`config.mk`:
```
export PLATFORM = asap7
export DESIGN_NAME = axis_packet_gen
export DESIGN_NICKNAME = d
export VERILOG_FILES = /design/src/rtl/axis_packet_gen.sv
export SDC_FILE = /design/constraint.sdc
export NUM_CORES = 1
export LEC_CHECK = 0
export BUFFER_PORTS_ARGS = -buffer_cell BUFx2_ASAP7_75t_R
export CELL_PAD_IN_SITES_DETAIL_PLACEMENT = 0
export CELL_PAD_IN_SITES_GLOBAL_PLACEMENT = 2
export CORE_ASPECT_RATIO = 1.5
export CORE_MARGIN = 0.5
export CORE_UTILIZATION = 30
export CORNER = BC
export CTS_CLUSTER_SIZE = 24
export DETAILED_ROUTE_END_ITERATION = 12
export PLACE_DENSITY = 0.77
export SKIP_CTS_REPAIR_TIMING = 1
export SYNTH_ARGS = -nofsm -noshare
export SYNTH_HDL_FRONTEND = slang
export SYNTH_SLANG_ARGS = --single-unit
```
`constraint.sdc`:
```
# times in ps, capacitances in fF
create_clock -name ACLK -period 1790 [get_ports ACLK]
set_input_delay 537 -clock ACLK [delete_from_list [all_inputs] [get_ports ACLK]]
set_output_delay 537 -clock ACLK [all_outputs]
set_load 5 [all_outputs]
```
`src/rtl/axis_packet_gen.sv`:
```
`default_nettype none
// ============================================================================
// Module   : axis_packet_gen
// Purpose  : AXI4-Stream traffic source. Emits a run of packets with
//            programmable length, count, inter-packet gap, partial final
//            beat and data pattern. All outputs are registered.
// Revision : 1.0 - initial release
// ============================================================================
module axis_packet_gen #(
  parameter int DATA_WIDTH = 32,
  parameter int LEN_WIDTH  = 16,
  parameter int GAP_WIDTH  = 8,
  parameter int CNT_WIDTH  = 16
) (
  input  logic                             ACLK,
  input  logic                             ARESET,
  input  logic                             start,
  input  logic                             stop,
  input  logic [LEN_WIDTH-1:0]             cfg_len,
  input  logic [CNT_WIDTH-1:0]             cfg_num_pkts,
  input  logic [GAP_WIDTH-1:0]             cfg_gap,
  input  logic [$clog2(DATA_WIDTH/8):0]    cfg_tail_bytes,
  input  logic [1:0]                       cfg_mode,
  input  logic [DATA_WIDTH-1:0]            cfg_seed,
  output logic                             busy,
  output logic                             done,
  output logic [CNT_WIDTH-1:0]             pkt_count,
  output logic [DATA_WIDTH-1:0]            M_AXIS_TDATA,
  output logic [DATA_WIDTH/8-1:0]          M_AXIS_TKEEP,
  output logic                             M_AXIS_TVALID,
  input  logic                             M_AXIS_TREADY,
  output logic                             M_AXIS_TLAST
);

  localparam int KEEP_WIDTH = DATA_WIDTH / 8;
  localparam int TAIL_WIDTH = $clog2(KEEP_WIDTH) + 1;
  localparam int HALF_WIDTH = DATA_WIDTH / 2;

  typedef enum logic [1:0] {
    ST_IDLE   = 2'd0,
    ST_STREAM = 2'd1,
    ST_GAP    = 2'd2
  } state_t;

  state_t                  state, state_nx;

  // Shadow copies of the configuration, frozen for the duration of a run
  logic [LEN_WIDTH-1:0]    len_sh;
  logic [CNT_WIDTH-1:0]    num_sh;
  logic [GAP_WIDTH-1:0]    gap_sh;
  logic [TAIL_WIDTH-1:0]   tail_sh;
  logic [1:0]              mode_sh;
  logic [DATA_WIDTH-1:0]   seed_sh;

  logic [LEN_WIDTH-1:0]    beat, beat_nx;
  logic [GAP_WIDTH-1:0]    gap_cnt, gap_nx;
  logic [CNT_WIDTH-1:0]    pkt_nx, pkt_inc;
  logic                    stop_pend, pend_nx;
  logic                    valid_nx, done_nx, load;
  logic                    fire, last_beat, stop_req, run_end;

  // Pattern sources: the live cfg inputs on the loading cycle, shadows after
  logic [LEN_WIDTH-1:0]    src_len;
  logic [TAIL_WIDTH-1:0]   src_tail;
  logic [1:0]              src_mode;
  logic [DATA_WIDTH-1:0]   src_seed;
  logic [DATA_WIDTH-1:0]   raw_nx, data_nx;
  logic [KEEP_WIDTH-1:0]   keep_nx;
  logic                    last_nx;

  function automatic logic [DATA_WIDTH-1:0] pattern(
    input logic [1:0]            mode,
    input logic [DATA_WIDTH-1:0] seed,
    input logic [CNT_WIDTH-1:0]  p,
    input logic [LEN_WIDTH-1:0]  b
  );
    logic [LEN_WIDTH-1:0] bit_pos;
    bit_pos = b % LEN_WIDTH'(DATA_WIDTH);
    case (mode)
      2'd0:    return seed + DATA_WIDTH'(b);
      2'd1:    return seed;
      2'd2:    return {HALF_WIDTH'(p), HALF_WIDTH'(b)};
      default: return DATA_WIDTH'(1) << bit_pos;
    endcase
  endfunction

  assign fire      = M_AXIS_TVALID & M_AXIS_TREADY;
  assign last_beat = (beat == len_sh - LEN_WIDTH'(1));
  assign stop_req  = stop_pend | stop;
  assign pkt_inc   = (&pkt_count) ? pkt_count : pkt_count + CNT_WIDTH'(1);
  assign run_end   = (num_sh != '0) && (pkt_count + CNT_WIDTH'(1) == num_sh);

  // Next state, beat/packet/gap counters and stop bookkeeping
  always_comb begin
    state_nx = state;
    beat_nx  = beat;
    pkt_nx   = pkt_count;
    gap_nx   = gap_cnt;
    pend_nx  = stop_pend;
    valid_nx = 1'b0;
    done_nx  = 1'b0;
    load     = 1'b0;
    case (state)
      ST_IDLE: begin
        pend_nx = 1'b0;
        if (start && (cfg_len != '0)) begin
          load     = 1'b1;
          state_nx = ST_STREAM;
          beat_nx  = '0;
          pkt_nx   = '0;
          valid_nx = 1'b1;
        end
      end
      ST_STREAM: begin
        valid_nx = 1'b1;
        pend_nx  = stop_req;
        if (fire) begin
          if (last_beat) begin
            pkt_nx  = pkt_inc;
            beat_nx = '0;
            if (run_end || stop_req) begin
              state_nx = ST_IDLE;
              valid_nx = 1'b0;
              done_nx  = 1'b1;
              pend_nx  = 1'b0;
            end else if (gap_sh != '0) begin
              state_nx = ST_GAP;
              gap_nx   = gap_sh;
              valid_nx = 1'b0;
            end
          end else begin
            beat_nx = beat + LEN_WIDTH'(1);
          end
        end
      end
      ST_GAP: begin
        pend_nx = stop_req;
        if (stop_req) begin
          state_nx = ST_IDLE;
          done_nx  = 1'b1;
          pend_nx  = 1'b0;
        end else if (gap_cnt <= GAP_WIDTH'(1)) begin
          state_nx = ST_STREAM;
          valid_nx = 1'b1;
        end else begin
          gap_nx = gap_cnt - GAP_WIDTH'(1);
        end
      end
      default: state_nx = ST_IDLE;
    endcase
  end

  // Contents of the beat to be presented after the next edge
  always_comb begin
    src_len  = load ? cfg_len        : len_sh;
    src_tail = load ? cfg_tail_bytes : tail_sh;
    src_mode = load ? cfg_mode       : mode_sh;
    src_seed = load ? cfg_seed       : seed_sh;
    raw_nx   = pattern(src_mode, src_seed, pkt_nx, beat_nx);
    last_nx  = valid_nx && (beat_nx == src_len - LEN_WIDTH'(1));
    if (!valid_nx)
      keep_nx = '0;
    else if (last_nx && (src_tail != '0))
      keep_nx = ~({KEEP_WIDTH{1'b1}} << src_tail);
    else
      keep_nx = '1;
    data_nx = '0;
    for (int i = 0; i < KEEP_WIDTH; i++)
      data_nx[8*i +: 8] = keep_nx[i] ? raw_nx[8*i +: 8] : 8'h00;
  end

  // State, counters, shadow configuration and registered outputs
  always_ff @(posedge ACLK or posedge ARESET) begin
    if (ARESET) begin
      state         <= ST_IDLE;
      beat          <= '0;
      gap_cnt       <= '0;
      stop_pend     <= 1'b0;
      len_sh        <= '0;
      num_sh        <= '0;
      gap_sh        <= '0;
      tail_sh       <= '0;
      mode_sh       <= '0;
      seed_sh       <= '0;
      pkt_count     <= '0;
      busy          <= 1'b0;
      done          <= 1'b0;
      M_AXIS_TVALID <= 1'b0;
      M_AXIS_TDATA  <= '0;
      M_AXIS_TKEEP  <= '0;
      M_AXIS_TLAST  <= 1'b0;
    end else begin
      state         <= state_nx;
      beat          <= beat_nx;
      gap_cnt       <= gap_nx;
      stop_pend     <= pend_nx;
      pkt_count     <= pkt_nx;
      busy          <= (state_nx != ST_IDLE);
      done          <= done_nx;
      M_AXIS_TVALID <= valid_nx;
      M_AXIS_TDATA  <= data_nx;
      M_AXIS_TKEEP  <= keep_nx;
      M_AXIS_TLAST  <= last_nx;
      if (load) begin
        len_sh  <= cfg_len;
        num_sh  <= cfg_num_pkts;
        gap_sh  <= cfg_gap;
        tail_sh <= cfg_tail_bytes;
        mode_sh <= cfg_mode;
        seed_sh <= cfg_seed;
      end
    end
  end

endmodule
`default_nettype wire

```
# Word level (Yosys, flattened, before mapping)
# Index checks and enable logic that the tools add are counted.
# Widths: inputs -> output; s select.
# classes
n_addsub	6
mul	0
n_div	0
magnitude_cmp	1
eq_ne	13
n_shift	2
mux	53
n_bitwise	3
reduce_logical	17
# ops
operator	n
$mux 16	8
$pmux 32 s3	1
$mux 8	10
$pmux 16 s2	2
$eq 16x16->1	3
$add 16x1->16 const B	2
$add 32x16->32	1
$mux 32	1
$reduce_bool 16->1	2
$shl 1x5->32 const A	1
$sub 16x1->16 const B	2
$mux 2	8
$pmux 8 s2	1
$reduce_and 16->1	1
$mux 1	15
$ne 2x2->1 const B	6
$le 8x1->1 const B	1
$mux 4	2
$reduce_bool 8->1	1
$sub 8x1->8 const B	1
$reduce_and 7->1	1
$pmux 2 s3	1
$reduce_bool 2->1	3
$eq 2x1->1 const B	2
13 further kinds	19
# totals
register_bits	160
latch_bits	0
ramBits	0
mem_bits_ro	0
output_inout_bits	56
memories	0

# Longest topological paths before layout
# Gate-level depths: netlist (run 1).
# logic_depth
word_depth	13
mapped_depth	21
ltp_nobuf	18

# Worst setup path after synthesis (run 1)
# OpenSTA, ideal clock, no wires.
# synth_timing
path_type	input port to flip-flop
startpoint	input cfg_len[11]
endpoint	register M_AXIS_TDATA[29]
arrival_time_ps	1011.7
required_time_ps	1784.3
setup_slack_ps	772.6
path_stages	21
cell_sequence	OR4x1 OR5x1 OA21x2 BUFx2 BUFx2 BUFx2 BUFx2 NOR2x1 AO21x1 NAND2x1 FAx1 FAx1 OA31x2 OA21x2 OA31x2 OA21x2 OA211x2 BUFx6f OA21x2 OA211x2 OR3x1
# synth_between
elab_cells_between_ends	29
cone_classes	add/sub (2); eq/ne (3); shift (2); mux (15); bitwise (1); reduce/logical (6)
# synth_lines
element	line_no	rtl
start: declaration	19	input logic [LEN_WIDTH-1:0] cfg_len,
$reduce_bool 16->1	106	if (start && (cfg_len != '0)) begin
$logic_and 1x1->1	106	
$mux 1	106	
$mux 1	103	case (state)
$mux 32	--	
named net src_seed[0]	66	logic [DATA_WIDTH-1:0] src_seed;
$add 32x16->32	80	2'd0: return seed + DATA_WIDTH'(b);
$pmux 32 s3	79	case (mode)
$mux 8	169	data_nx[8*i +: 8] = keep_nx[i] ? raw_nx[8*i +: 8] : 8'h00;
named net data_nx[29]	67	logic [DATA_WIDTH-1:0] raw_nx, data_nx;
end signal: assignment	201	M_AXIS_TDATA <= data_nx;
end: declaration	28	output logic [DATA_WIDTH-1:0] M_AXIS_TDATA,
# The timed path passes the listed nets, and every way through them passes these cells.
# A chain may end at the register's enable or synchronous reset.

# Worst setup path after layout (run 1)
# layout_timing
startpoint	input cfg_len[13]
endpoint	register M_AXIS_TDATA[23]
# The elaborated chain is that of the path after synthesis.

==> reports/summary.txt, run 1 <==
Result of the run = finished, final reports clean
First-pass detailed-route iteration total = 4
Root buf cell = BUFx8_ASAP7_75t_R
Area growth from synthesis to layout = 13.8%
Worst hold path class = flip-flop to flip-flop
Overall routing resource usage = 9.53%
Final critical-path share of the clock period = 59.7%
Reg2reg setup slack = 1174 ps
Hold Violations, Final = 0
Number of max-slew violations in the final report = 0
Async set-or-reset flop fraction in the synthesized netlist = 100%
Clock-pin slew reported for the worst setup and hold paths after clock tree synthesis = 11 ps
Clock Skew = 9.61 ps
Detailed-route vias per instance = 7.72
Total placed cells including tap cells = 1815
Commonest cells after routing, fill and taps aside = 158 x DFFASRHQNx1_ASAP7_75t_R, 158 x TIEHIx1_ASAP7_75t_R, 153 x INVx1_ASAP7_75t_R
Number of levels the H-tree was split into = 4
I/O pin cnt = 138
GRT Residual Overflow = 0
Routed len/inst = 2.84 µm
Post-synthesis cell type count = 51
Synth warnings = 1
Total internal power = 445 µW
Unrepaired setup endpoints after global routing = false
Highest achievable clock rate = 0.936 GHz
Worst reg2reg startpoint = state[0]
Clock latency on the worst-skew pair = 67 ps
Count of endpoints failing setup in the final report = 0
Initial Utilization = 30.3%
M2 Routed Length = 1900 µm
Required time at the worst-slack endpoint = 1837 ps
Leading register cell type out of synthesis = DFFASRHQNx1_ASAP7_75t_R
TritonCTS Buffers = 17
TritonCTS clock tree = done
Sequential group share of total power = 26.0%
Final weighted congestion in routability-driven placement = 0.594
First-pass GRT wire length = 7630 µm
Synthesized area = 182 µm²
M3 Wirelength = 2870 µm
Switching component of the power = 312 µW
Minimum clock period = 1068 ps
Number of nets in the layout = 1696
Kind of critical path = input port to flip-flop
Sum of negative setup slack = 0 ps
Length in cells of the worst reg-to-reg path = 16
Power density over cell area = 3660 nW/µm²
Die Y = 31.1 µm
Count of max-cap constraint violations = 0
CTS Buffer Depth = 2
Number of core rows = 111
Placeable core region = 600 µm²
Max FO, Critical Path = 46
Post-Synthesis Cells = 1379
Flop and latch count out of synthesis = 158
Crit path DAT = 1115 ps
Drt first-iter violations = 259
Count of non-filler cells in the finished layout = 1847
Average cell area after synthesis = 0.132 µm²
Part of the total power dissipated in the clock network = 22.0%
FF-to-FF End = M_AXIS_TDATA[30]
Detailed-route via count = 14300
Share of cells above drive strength 1 = 34.3%
Static Leak = 116 nW
Terminating pin of the worst hold path = gap_cnt[3]
Type of element capturing the critical path = flip-flop
Count of input and output buffers = 137
Clock Sink Count = 158
Combinational cell fraction of total power = 52.0%
Relative slew margins = 27.9%
Post-synthesis sequential area ratio = 33.0%
Hold Crit Depth = 1
Worst-Margin Slew = 231 ps
Antenna diode count = 0
Die outline width = 21.1 µm
Sw Ratio = 41.2%
Final HPWL from detailed placement = 4090 µm
Vias in the first global route = 12800
Pin count of the biggest net entering global routing = 105
Total wire length = 5240 µm
Startpoint type of the worst setup path = input port
Post-DRT Antenna Nets = 0
IR Drop Worst-Case VDD = 1.07 mV
Area of the die = 657 µm²
Detailed-route DRC error count = 0
Critical hold path startpoint = gap_cnt[3]
M4 wirelength from detailed routing = 330 µm
## synthesized netlist by cell type, types with 7 or more instances
master / instances / share of area (%)
XOR2x2_ASAP7_75t_R: 21 / 1.9
OAI22x1_ASAP7_75t_R: 7 / 0.56
XNOR2x2_ASAP7_75t_R: 72 / 6.4
AND3x1_ASAP7_75t_R: 54 / 2.6
BUFx3_ASAP7_75t_R: 13 / 0.63
AOI21x1_ASAP7_75t_R: 13 / 0.83
OR2x2_ASAP7_75t_R: 45 / 2.2
NAND3x1_ASAP7_75t_R: 8 / 0.71
OA21x2_ASAP7_75t_R: 93 / 5.2
NOR2x1_ASAP7_75t_R: 53 / 2.6
AND4x1_ASAP7_75t_R: 30 / 1.7
AO32x1_ASAP7_75t_R: 14 / 0.90
OR4x1_ASAP7_75t_R: 26 / 1.5
OA31x2_ASAP7_75t_R: 9 / 1.1
AND5x1_ASAP7_75t_R: 23 / 1.5
BUFx2_ASAP7_75t_R: 62 / 2.5
AOI211x1_ASAP7_75t_R: 9 / 0.87
AO21x1_ASAP7_75t_R: 96 / 4.6
OA211x2_ASAP7_75t_R: 39 / 2.5
AND2x2_ASAP7_75t_R: 55 / 2.6
OR5x1_ASAP7_75t_R: 18 / 1.2
AO222x2_ASAP7_75t_R: 15 / 1.4
INVx1_ASAP7_75t_R: 154 / 3.7
NAND2x1_ASAP7_75t_R: 100 / 4.8
OAI21x1_ASAP7_75t_R: 42 / 2.7
DFFASRHQNx1_ASAP7_75t_R: 158 / 33
OR3x1_ASAP7_75t_R: 77 / 3.7
MAJx2_ASAP7_75t_R: 11 / 0.79
## area by class of cell
cell class	instances	area [µm²]
fillers	2999	394
multi-input cells	976	108
flip-flops and latches	158	59.9
repair buffers	140	10.3
inverters	161	7.23
tie cells	158	6.91
well taps	222	6.47
clock buffers	19	5.66
clock inverters	13	2.45
## layer usage
layer	part of all wire, %	global-route usage [%]	vias to the layer above
M1	-	-	5148
M2	36	20.0	8238
M3	55	21.8	740
M4	6.3	1.86	132
M5	2.7	2.20	0
M6	0	0	0
M7	0	0	-
## power by group through the flow
stage / clock network [mW] / logic (mW) / registers [mW]
2_1_floorplan: 0 / 0.353 / 0.187
3_3_place_gp: 0 / 0.390 / 0.200
3_5_place_dp: 0 / 0.392 / 0.199
4_1_cts: 0.169 / 0.393 / 0.197
5_1_grt: 0.174 / 0.407 / 0.199
6_report: 0.167 / 0.394 / 0.197
## worst max path at each step
stage | depth (start not counted) | endpoint | start
after CTS | 17 | M_AXIS_TDATA[23] | cfg_len[13]
after floorplan | 21 | M_AXIS_TDATA[29] | cfg_len[11]
after detailed placement | 17 | M_AXIS_TDATA[23] | cfg_len[13]
after global placement | 17 | M_AXIS_TDATA[23] | cfg_len[13]
after global routing | 17 | M_AXIS_TDATA[23] | cfg_len[13]
final | 17 | M_AXIS_TDATA[23] | cfg_len[13]
## worst max-delay path, stage by stage
cell and delay, ps:
BUFx2_ASAP7_75t_R 13, OR4x1_ASAP7_75t_R 24, OR5x1_ASAP7_75t_R 58, OAI21x1_ASAP7_75t_R 80, BUFx3_ASAP7_75t_R 54, BUFx3_ASAP7_75t_R 45
AO21x1_ASAP7_75t_R 30, INVx1_ASAP7_75t_R 17, FAx1_ASAP7_75t_R 26, OA31x2_ASAP7_75t_R 26, OA21x2_ASAP7_75t_R 17, OA31x2_ASAP7_75t_R 24
OA21x2_ASAP7_75t_R 23, OA211x2_ASAP7_75t_R 30, OA21x2_ASAP7_75t_R 21, AND3x1_ASAP7_75t_R 19, OA31x2_ASAP7_75t_R 19
## flip-flops by register name, indices dropped and copies added, names as in the netlist
| signal | cells |
|---|---|
| M_AXIS_TDATA | 32 |
| seed_sh | 32 |
| beat | 16 |
| len_sh | 16 |
| num_sh | 16 |
| pkt_count | 16 |
| gap_cnt | 8 |
| gap_sh | 8 |
| M_AXIS_TKEEP | 3 |
| tail_sh | 3 |
| mode_sh | 2 |
| state | 2 |
| M_AXIS_TLAST | 1 |
| busy | 1 |
| done | 1 |
| stop_pend | 1 |
## through the flow
stage          utilization (%)  area, µm²  power, mW  hold slack (ps)  worst slack, ps
2_1_floorplan                -        189      0.540             37.1              773
3_3_place_gp              33.1        199      0.590             39.3              672
3_5_place_dp              33.1        199      0.592             38.7              670
4_1_cts                   34.4        207      0.759             39.7              735
5_1_grt                   34.4        207      0.780             41.5              703
6_report                  34.4        207      0.758             39.7              722
## cells by family (layout without fill, tap and decap cells)
logic type	count (synthesis)	count (layout)	synth area share [%]
buf+inv	244	333	7.67
fa+ha+maj	13	13	1.02
xor+xnor	100	100	8.88
compound gates	363	363	23.1
simple gates	500	500	26.4
flops	158	158	33.0
other cells	1	158	0.0241
Note: power is estimated with default switching activity, not from simulation.
==> inputs of run 2 (changes only) <==
clock period = 1105 ps   (was 1790 ps; I/O delays follow)
==> run 2 against run 1 <==
Total power is 61% higher. Hold slack worse by 0.83 ps. Sequential share of layout area is 0.11 points higher. Final cell count is 0.11% lower. Clock power is 57% higher. Critical endpoint is now M_AXIS_TDATA[31].
==> reports/summary.txt, run 2 (synthesis results as in run 1) <==
Count of max-cap constraint violations = 0
Sum of negative setup slack = 0 ps
Registers with the highest flip-flop counts = M_AXIS_TDATA (32), seed_sh (32)
Number of max-slew violations in the final report = 0
Root buf cell = BUFx8_ASAP7_75t_R
Hold Violations, Final = 0
CTS Buffer Depth = 2
Number of levels the H-tree was split into = 4
Minimum clock period = 813 ps
Clock Sink Count = 158
Static Leak = 116 nW
M3 Wirelength = 2930 µm
Post-DRT Antenna Nets = 0
Clock-pin slew reported for the worst setup and hold paths after clock tree synthesis = 11 ps
Worst reg2reg startpoint = state[0]
Result of the run = finished, final reports clean
Worst hold path class = flip-flop to flip-flop
Detailed-route via count = 14200
Final critical-path share of the clock period = 73.5%
TritonCTS Buffers = 17
Total wire length = 5270 µm
First-pass GRT wire length = 7690 µm
Final-layout worst hold slack = 38.9 ps
Count of non-filler cells in the finished layout = 1845
Count of input and output buffers = 137
Worst-Margin Slew = 236 ps
Highest achievable clock rate = 1.23 GHz
Hold Crit Depth = 1
First-pass detailed-route iteration total = 4
M2 Routed Length = 1900 µm
Routed len/inst = 2.85 µm
Terminating pin of the worst hold path = gap_cnt[3]
Total placed cells including tap cells = 1815
Total Power = 1.22 mW
IR Drop Worst-Case VDD = 2.03 mV
Initial Utilization = 30.3%
Critical hold path startpoint = gap_cnt[3]
Die Y = 31.1 µm
Commonest cells after routing, fill and taps aside = 158 x DFFASRHQNx1_ASAP7_75t_R, 158 x TIEHIx1_ASAP7_75t_R, 153 x INVx1_ASAP7_75t_R
Clock latency on the worst-skew pair = 64 ps
Kind of critical path = input port to flip-flop
Final setup slack of the worst path = 292 ps
M4 wirelength from detailed routing = 303 µm
Pin count of the biggest net entering global routing = 82
TritonCTS clock tree = done
Drt first-iter violations = 272
Power density over cell area = 5920 nW/µm²
Overall routing resource usage = 9.60%
Required time at the worst-slack endpoint = 1158 ps
Vias in the first global route = 12900
Crit path DAT = 865 ps
Antenna diode count = 0
FF-to-FF End = M_AXIS_TDATA[23]
GRT Residual Overflow = 0
Placeable core region = 600 µm²
Number of nets in the layout = 1696
Startpoint type of the worst setup path = input port
Length in cells of the worst reg-to-reg path = 16
Share of cells above drive strength 1 = 34.3%
Total of fill cells in the finished design = 3029
Number of core rows = 111
Count of endpoints failing setup in the final report = 0
Detailed-route vias per instance = 7.68
Type of element capturing the critical path = flip-flop
Reg2reg setup slack = 494 ps
Unrepaired setup endpoints after global routing = false
Die outline width = 21.1 µm
Relative slew margins = 26.1%
Max FO, Critical Path = 47
Minimum setup slack after placement = 253 ps
Final HPWL from detailed placement = 4130 µm
Area growth from synthesis to layout = 13.3%
Final weighted congestion in routability-driven placement = 0.580
I/O pin cnt = 138
Top routing layer in use = M5
Clock Skew = 7.11 ps
Area of the die = 657 µm²
Detailed-route DRC error count = 0
[run 2: worst max path at each step]
stage	from	endpoint	slack, ps	cells past startpoint
2_1_floorplan	cfg_len[11]	M_AXIS_TDATA[29]	293	21
3_3_place_gp	cfg_len[11]	M_AXIS_TDATA[28]	259	15
3_5_place_dp	cfg_len[11]	M_AXIS_TDATA[28]	253	15
4_1_cts	cfg_len[11]	M_AXIS_TDATA[28]	314	15
5_1_grt	cfg_len[11]	M_AXIS_TDATA[31]	282	15
6_report	cfg_len[11]	M_AXIS_TDATA[31]	292	15
[run 2: per-stage QoR]
stage / instance area, µm² / util (%)
final: 206 / 34.3
after global routing: 206 / 34.3
after CTS: 206 / 34.3
after detailed placement: 199 / 33.1
after global placement: 199 / 33.1
after floorplan: 189 / -
[run 2: power by group]
part	internal [mW]	switching, mW	leakage (nW)
combinational	0.299	0.338	91.0
clock	0.158	0.105	6.63
sequential	0.265	0.0533	18.1
total	0.722	0.497	116
[run 2: layout make-up]
cell class / count / area [µm²] / area share, %
inverters: 161 / 7.23 / 3.51
flip-flops and latches: 158 / 59.9 / 29.1
repair buffers: 140 / 10.4 / 5.03
well taps: 222 / 6.47 / 3.14
clock inverters: 10 / 1.39 / 0.673
multi-input cells: 976 / 108 / 52.4
clock buffers: 20 / 5.85 / 2.84
tie cells: 158 / 6.91 / 3.36
[run 2: routing by layer]
| layer | vias to the layer above | GRT usage [%] |
|---|---|---|
| M1 | 5145 | - |
| M2 | 8157 | 20.0 |
| M3 | 741 | 22.2 |
| M4 | 121 | 1.68 |
| M5 | 0 | 2.28 |
| M6 | 0 | 0 |
| M7 | - | 0 |
[run 2: worst max-delay path, stage by stage]
cell and delay, ps:
BUFx2_ASAP7_75t_R 12, OR4x1_ASAP7_75t_R 26, OR5x1_ASAP7_75t_R 60, OAI21x1_ASAP7_75t_R 64
BUFx6f_ASAP7_75t_R 32, OR2x2_ASAP7_75t_R 33, AOI211x1_ASAP7_75t_R 33, NAND3x1_ASAP7_75t_R 34
AND5x1_ASAP7_75t_R 32, OR3x1_ASAP7_75t_R 14, AND5x1_ASAP7_75t_R 27, AND5x2_ASAP7_75t_R 35
NOR2x2_ASAP7_75t_R 23, OA211x2_ASAP7_75t_R 39, OR3x1_ASAP7_75t_R 20
==> inputs of run 3 (changes only) <==
clock period = 820 ps   (was 1105 ps; I/O delays follow)
==> run 3 against run 2 <==
Worst setup slack lost 150 ps. Clock skew shrank 1.8 ps. Core utilization is essentially flat. Routed wire length grew 0.49%. Sequential power grew 35%.
==> reports/summary.txt, run 3 (synthesis results as in run 1) <==
Result of the run = finished, final reports clean
Detailed-route DRC error count = 0
DP Area = 199 µm²
Overall routing resource usage = 9.60%
TritonCTS Buffers = 17
Pin count of the biggest net entering global routing = 106
Sw Ratio = 41.0%
Power density over cell area = 7920 nW/µm²
Hold Violations, Final = 0
Part of the total power dissipated in the clock network = 20.9%
Worst hold path class = flip-flop to flip-flop
Length in cells of the worst reg-to-reg path = 16
Total of fill cells in the finished design = 2992
Total internal power = 961 µW
Kind of critical path = input port to flip-flop
Final critical-path share of the clock period = 82.3%
GRT Residual Overflow = 0
CTS Buffer Depth = 2
Static Leak = 116 nW
I/O pin cnt = 138
Number of nets in the layout = 1703
Clock Skew = 5.34 ps
Type of element capturing the critical path = flip-flop
Sequential group share of total power = 26.4%
Hold Crit Depth = 1
Worst-Margin Slew = 212 ps
Initial Utilization = 30.3%
Drt first-iter violations = 261
Registers with the highest flip-flop counts = M_AXIS_TDATA (32), seed_sh (32)
Relative slew margins = 33.8%
FF-to-FF End = M_AXIS_TDATA[23]
TritonCTS clock tree = done
Post-DRT Antenna Nets = 0
Detailed-route vias per instance = 7.67
Minimum clock period = 675 ps
Total wire length = 5290 µm
Die Y = 31.1 µm
Commonest cells after routing, fill and taps aside = 158 x DFFASRHQNx1_ASAP7_75t_R, 158 x TIEHIx1_ASAP7_75t_R, 153 x INVx1_ASAP7_75t_R
First-pass detailed-route iteration total = 4
Die outline width = 21.1 µm
Count of max-cap constraint violations = 0
Final core utilization = 34.3%
Combinational cell fraction of total power = 52.8%
Area of the die = 657 µm²
Count of endpoints failing setup in the final report = 0
Number of core rows = 111
Reg2reg setup slack = 199 ps
Placeable core region = 600 µm²
IR Drop Worst-Case VDD = 2.42 mV
Crit path DAT = 717 ps
Max FO, Critical Path = 29
Critical hold path startpoint = gap_cnt[3]
Vias in the first global route = 12700
Startpoint type of the worst setup path = input port
Final design area excluding fillers = 206 µm²
First-pass GRT wire length = 7670 µm
Worst reg2reg startpoint = state[0]
Clock latency on the worst-skew pair = 62 ps
M2 Routed Length = 1920 µm
Final HPWL from detailed placement = 4170 µm
Clock-pin slew reported for the worst setup and hold paths after clock tree synthesis = 10 ps
Final-layout worst hold slack = 39.8 ps
Sum of negative setup slack = 0 ps
M3 Wirelength = 2950 µm
Switching component of the power = 668 µW
Detailed-route via count = 14200
Required time at the worst-slack endpoint = 862 ps
M4 wirelength from detailed routing = 287 µm
Highest achievable clock rate = 1.48 GHz
Number of levels the H-tree was split into = 4
Clock Sink Count = 158
Count of input and output buffers = 137
Share of cells above drive strength 1 = 34.5%
Antenna diode count = 0
Routed len/inst = 2.86 µm
Area growth from synthesis to layout = 13.3%
Number of max-slew violations in the final report = 0
Final weighted congestion in routability-driven placement = 0.606
Root buf cell = BUFx8_ASAP7_75t_R
Terminating pin of the worst hold path = gap_cnt[3]
Unrepaired setup endpoints after global routing = false
[run 3: power by group through the flow]
stage / logic, mW / registers (mW) / clock network, mW
CTS: 0.858 / 0.430 / 0.345
global placement: 0.853 / 0.436 / 0
detailed placement: 0.856 / 0.435 / 0
global route: 0.891 / 0.435 / 0.356
finish: 0.860 / 0.430 / 0.340
floorplan: 0.770 / 0.409 / 0
[run 3: per-stage QoR]
stage,total power [mW],cells,setup slack [ps]
floorplan,1.18,1536,93.6
global route,1.68,1852,132
finish,1.63,1852,145
global placement,1.29,1822,101
CTS,1.63,1852,156
detailed placement,1.29,1822,94.1
[run 3: layout make-up]
class	count	area [µm²]	share of cell area [%]
clock inverter	12	1.08	0.524
tie	158	6.91	3.36
tap	222	6.47	3.14
sequential	158	59.9	29.1
clock buffer	18	5.48	2.66
multi-input combinational	976	108	52.4
inverter	161	7.23	3.51
timing repair buffer	147	11.0	5.33
[run 3: per-layer routing]
metal	vias to the layer above	global-route usage, %	part of all wire [%]
M6	0	0	0
M4	116	1.58	5.4
M3	690	22.2	56
M7	-	0	0
M5	2	2.19	2.5
M1	5159	-	-
M2	8244	20.1	36
[run 3: worst max-delay path by stage]
stage / startpoint / endpoint / slack (ps)
floorplan: cfg_len[11] / M_AXIS_TDATA[29] / 94
global placement: cfg_len[13] / M_AXIS_TDATA[28] / 101
detailed placement: cfg_len[13] / M_AXIS_TDATA[28] / 94
CTS: cfg_len[13] / M_AXIS_TDATA[28] / 156
global route: cfg_len[11] / M_AXIS_TDATA[28] / 132
finish: cfg_len[11] / M_AXIS_TDATA[28] / 145
[run 3: critical path, cell delays in order]
cell	delay [ps]
BUFx2_ASAP7_75t_R	12
OR4x1_ASAP7_75t_R	26
OR5x1_ASAP7_75t_R	59
OA21x2_ASAP7_75t_R	62
BUFx3_ASAP7_75t_R	48
NAND2x1_ASAP7_75t_R	15
OA21x2_ASAP7_75t_R	21
INVx1_ASAP7_75t_R	13
XNOR2x1_ASAP7_75t_R	28
OR5x1_ASAP7_75t_R	36
AO211x2_ASAP7_75t_R	18
AO21x1_ASAP7_75t_R	44
OR3x1_ASAP7_75t_R	33
AOI21x1_ASAP7_75t_R	9
OA21x2_ASAP7_75t_R	19
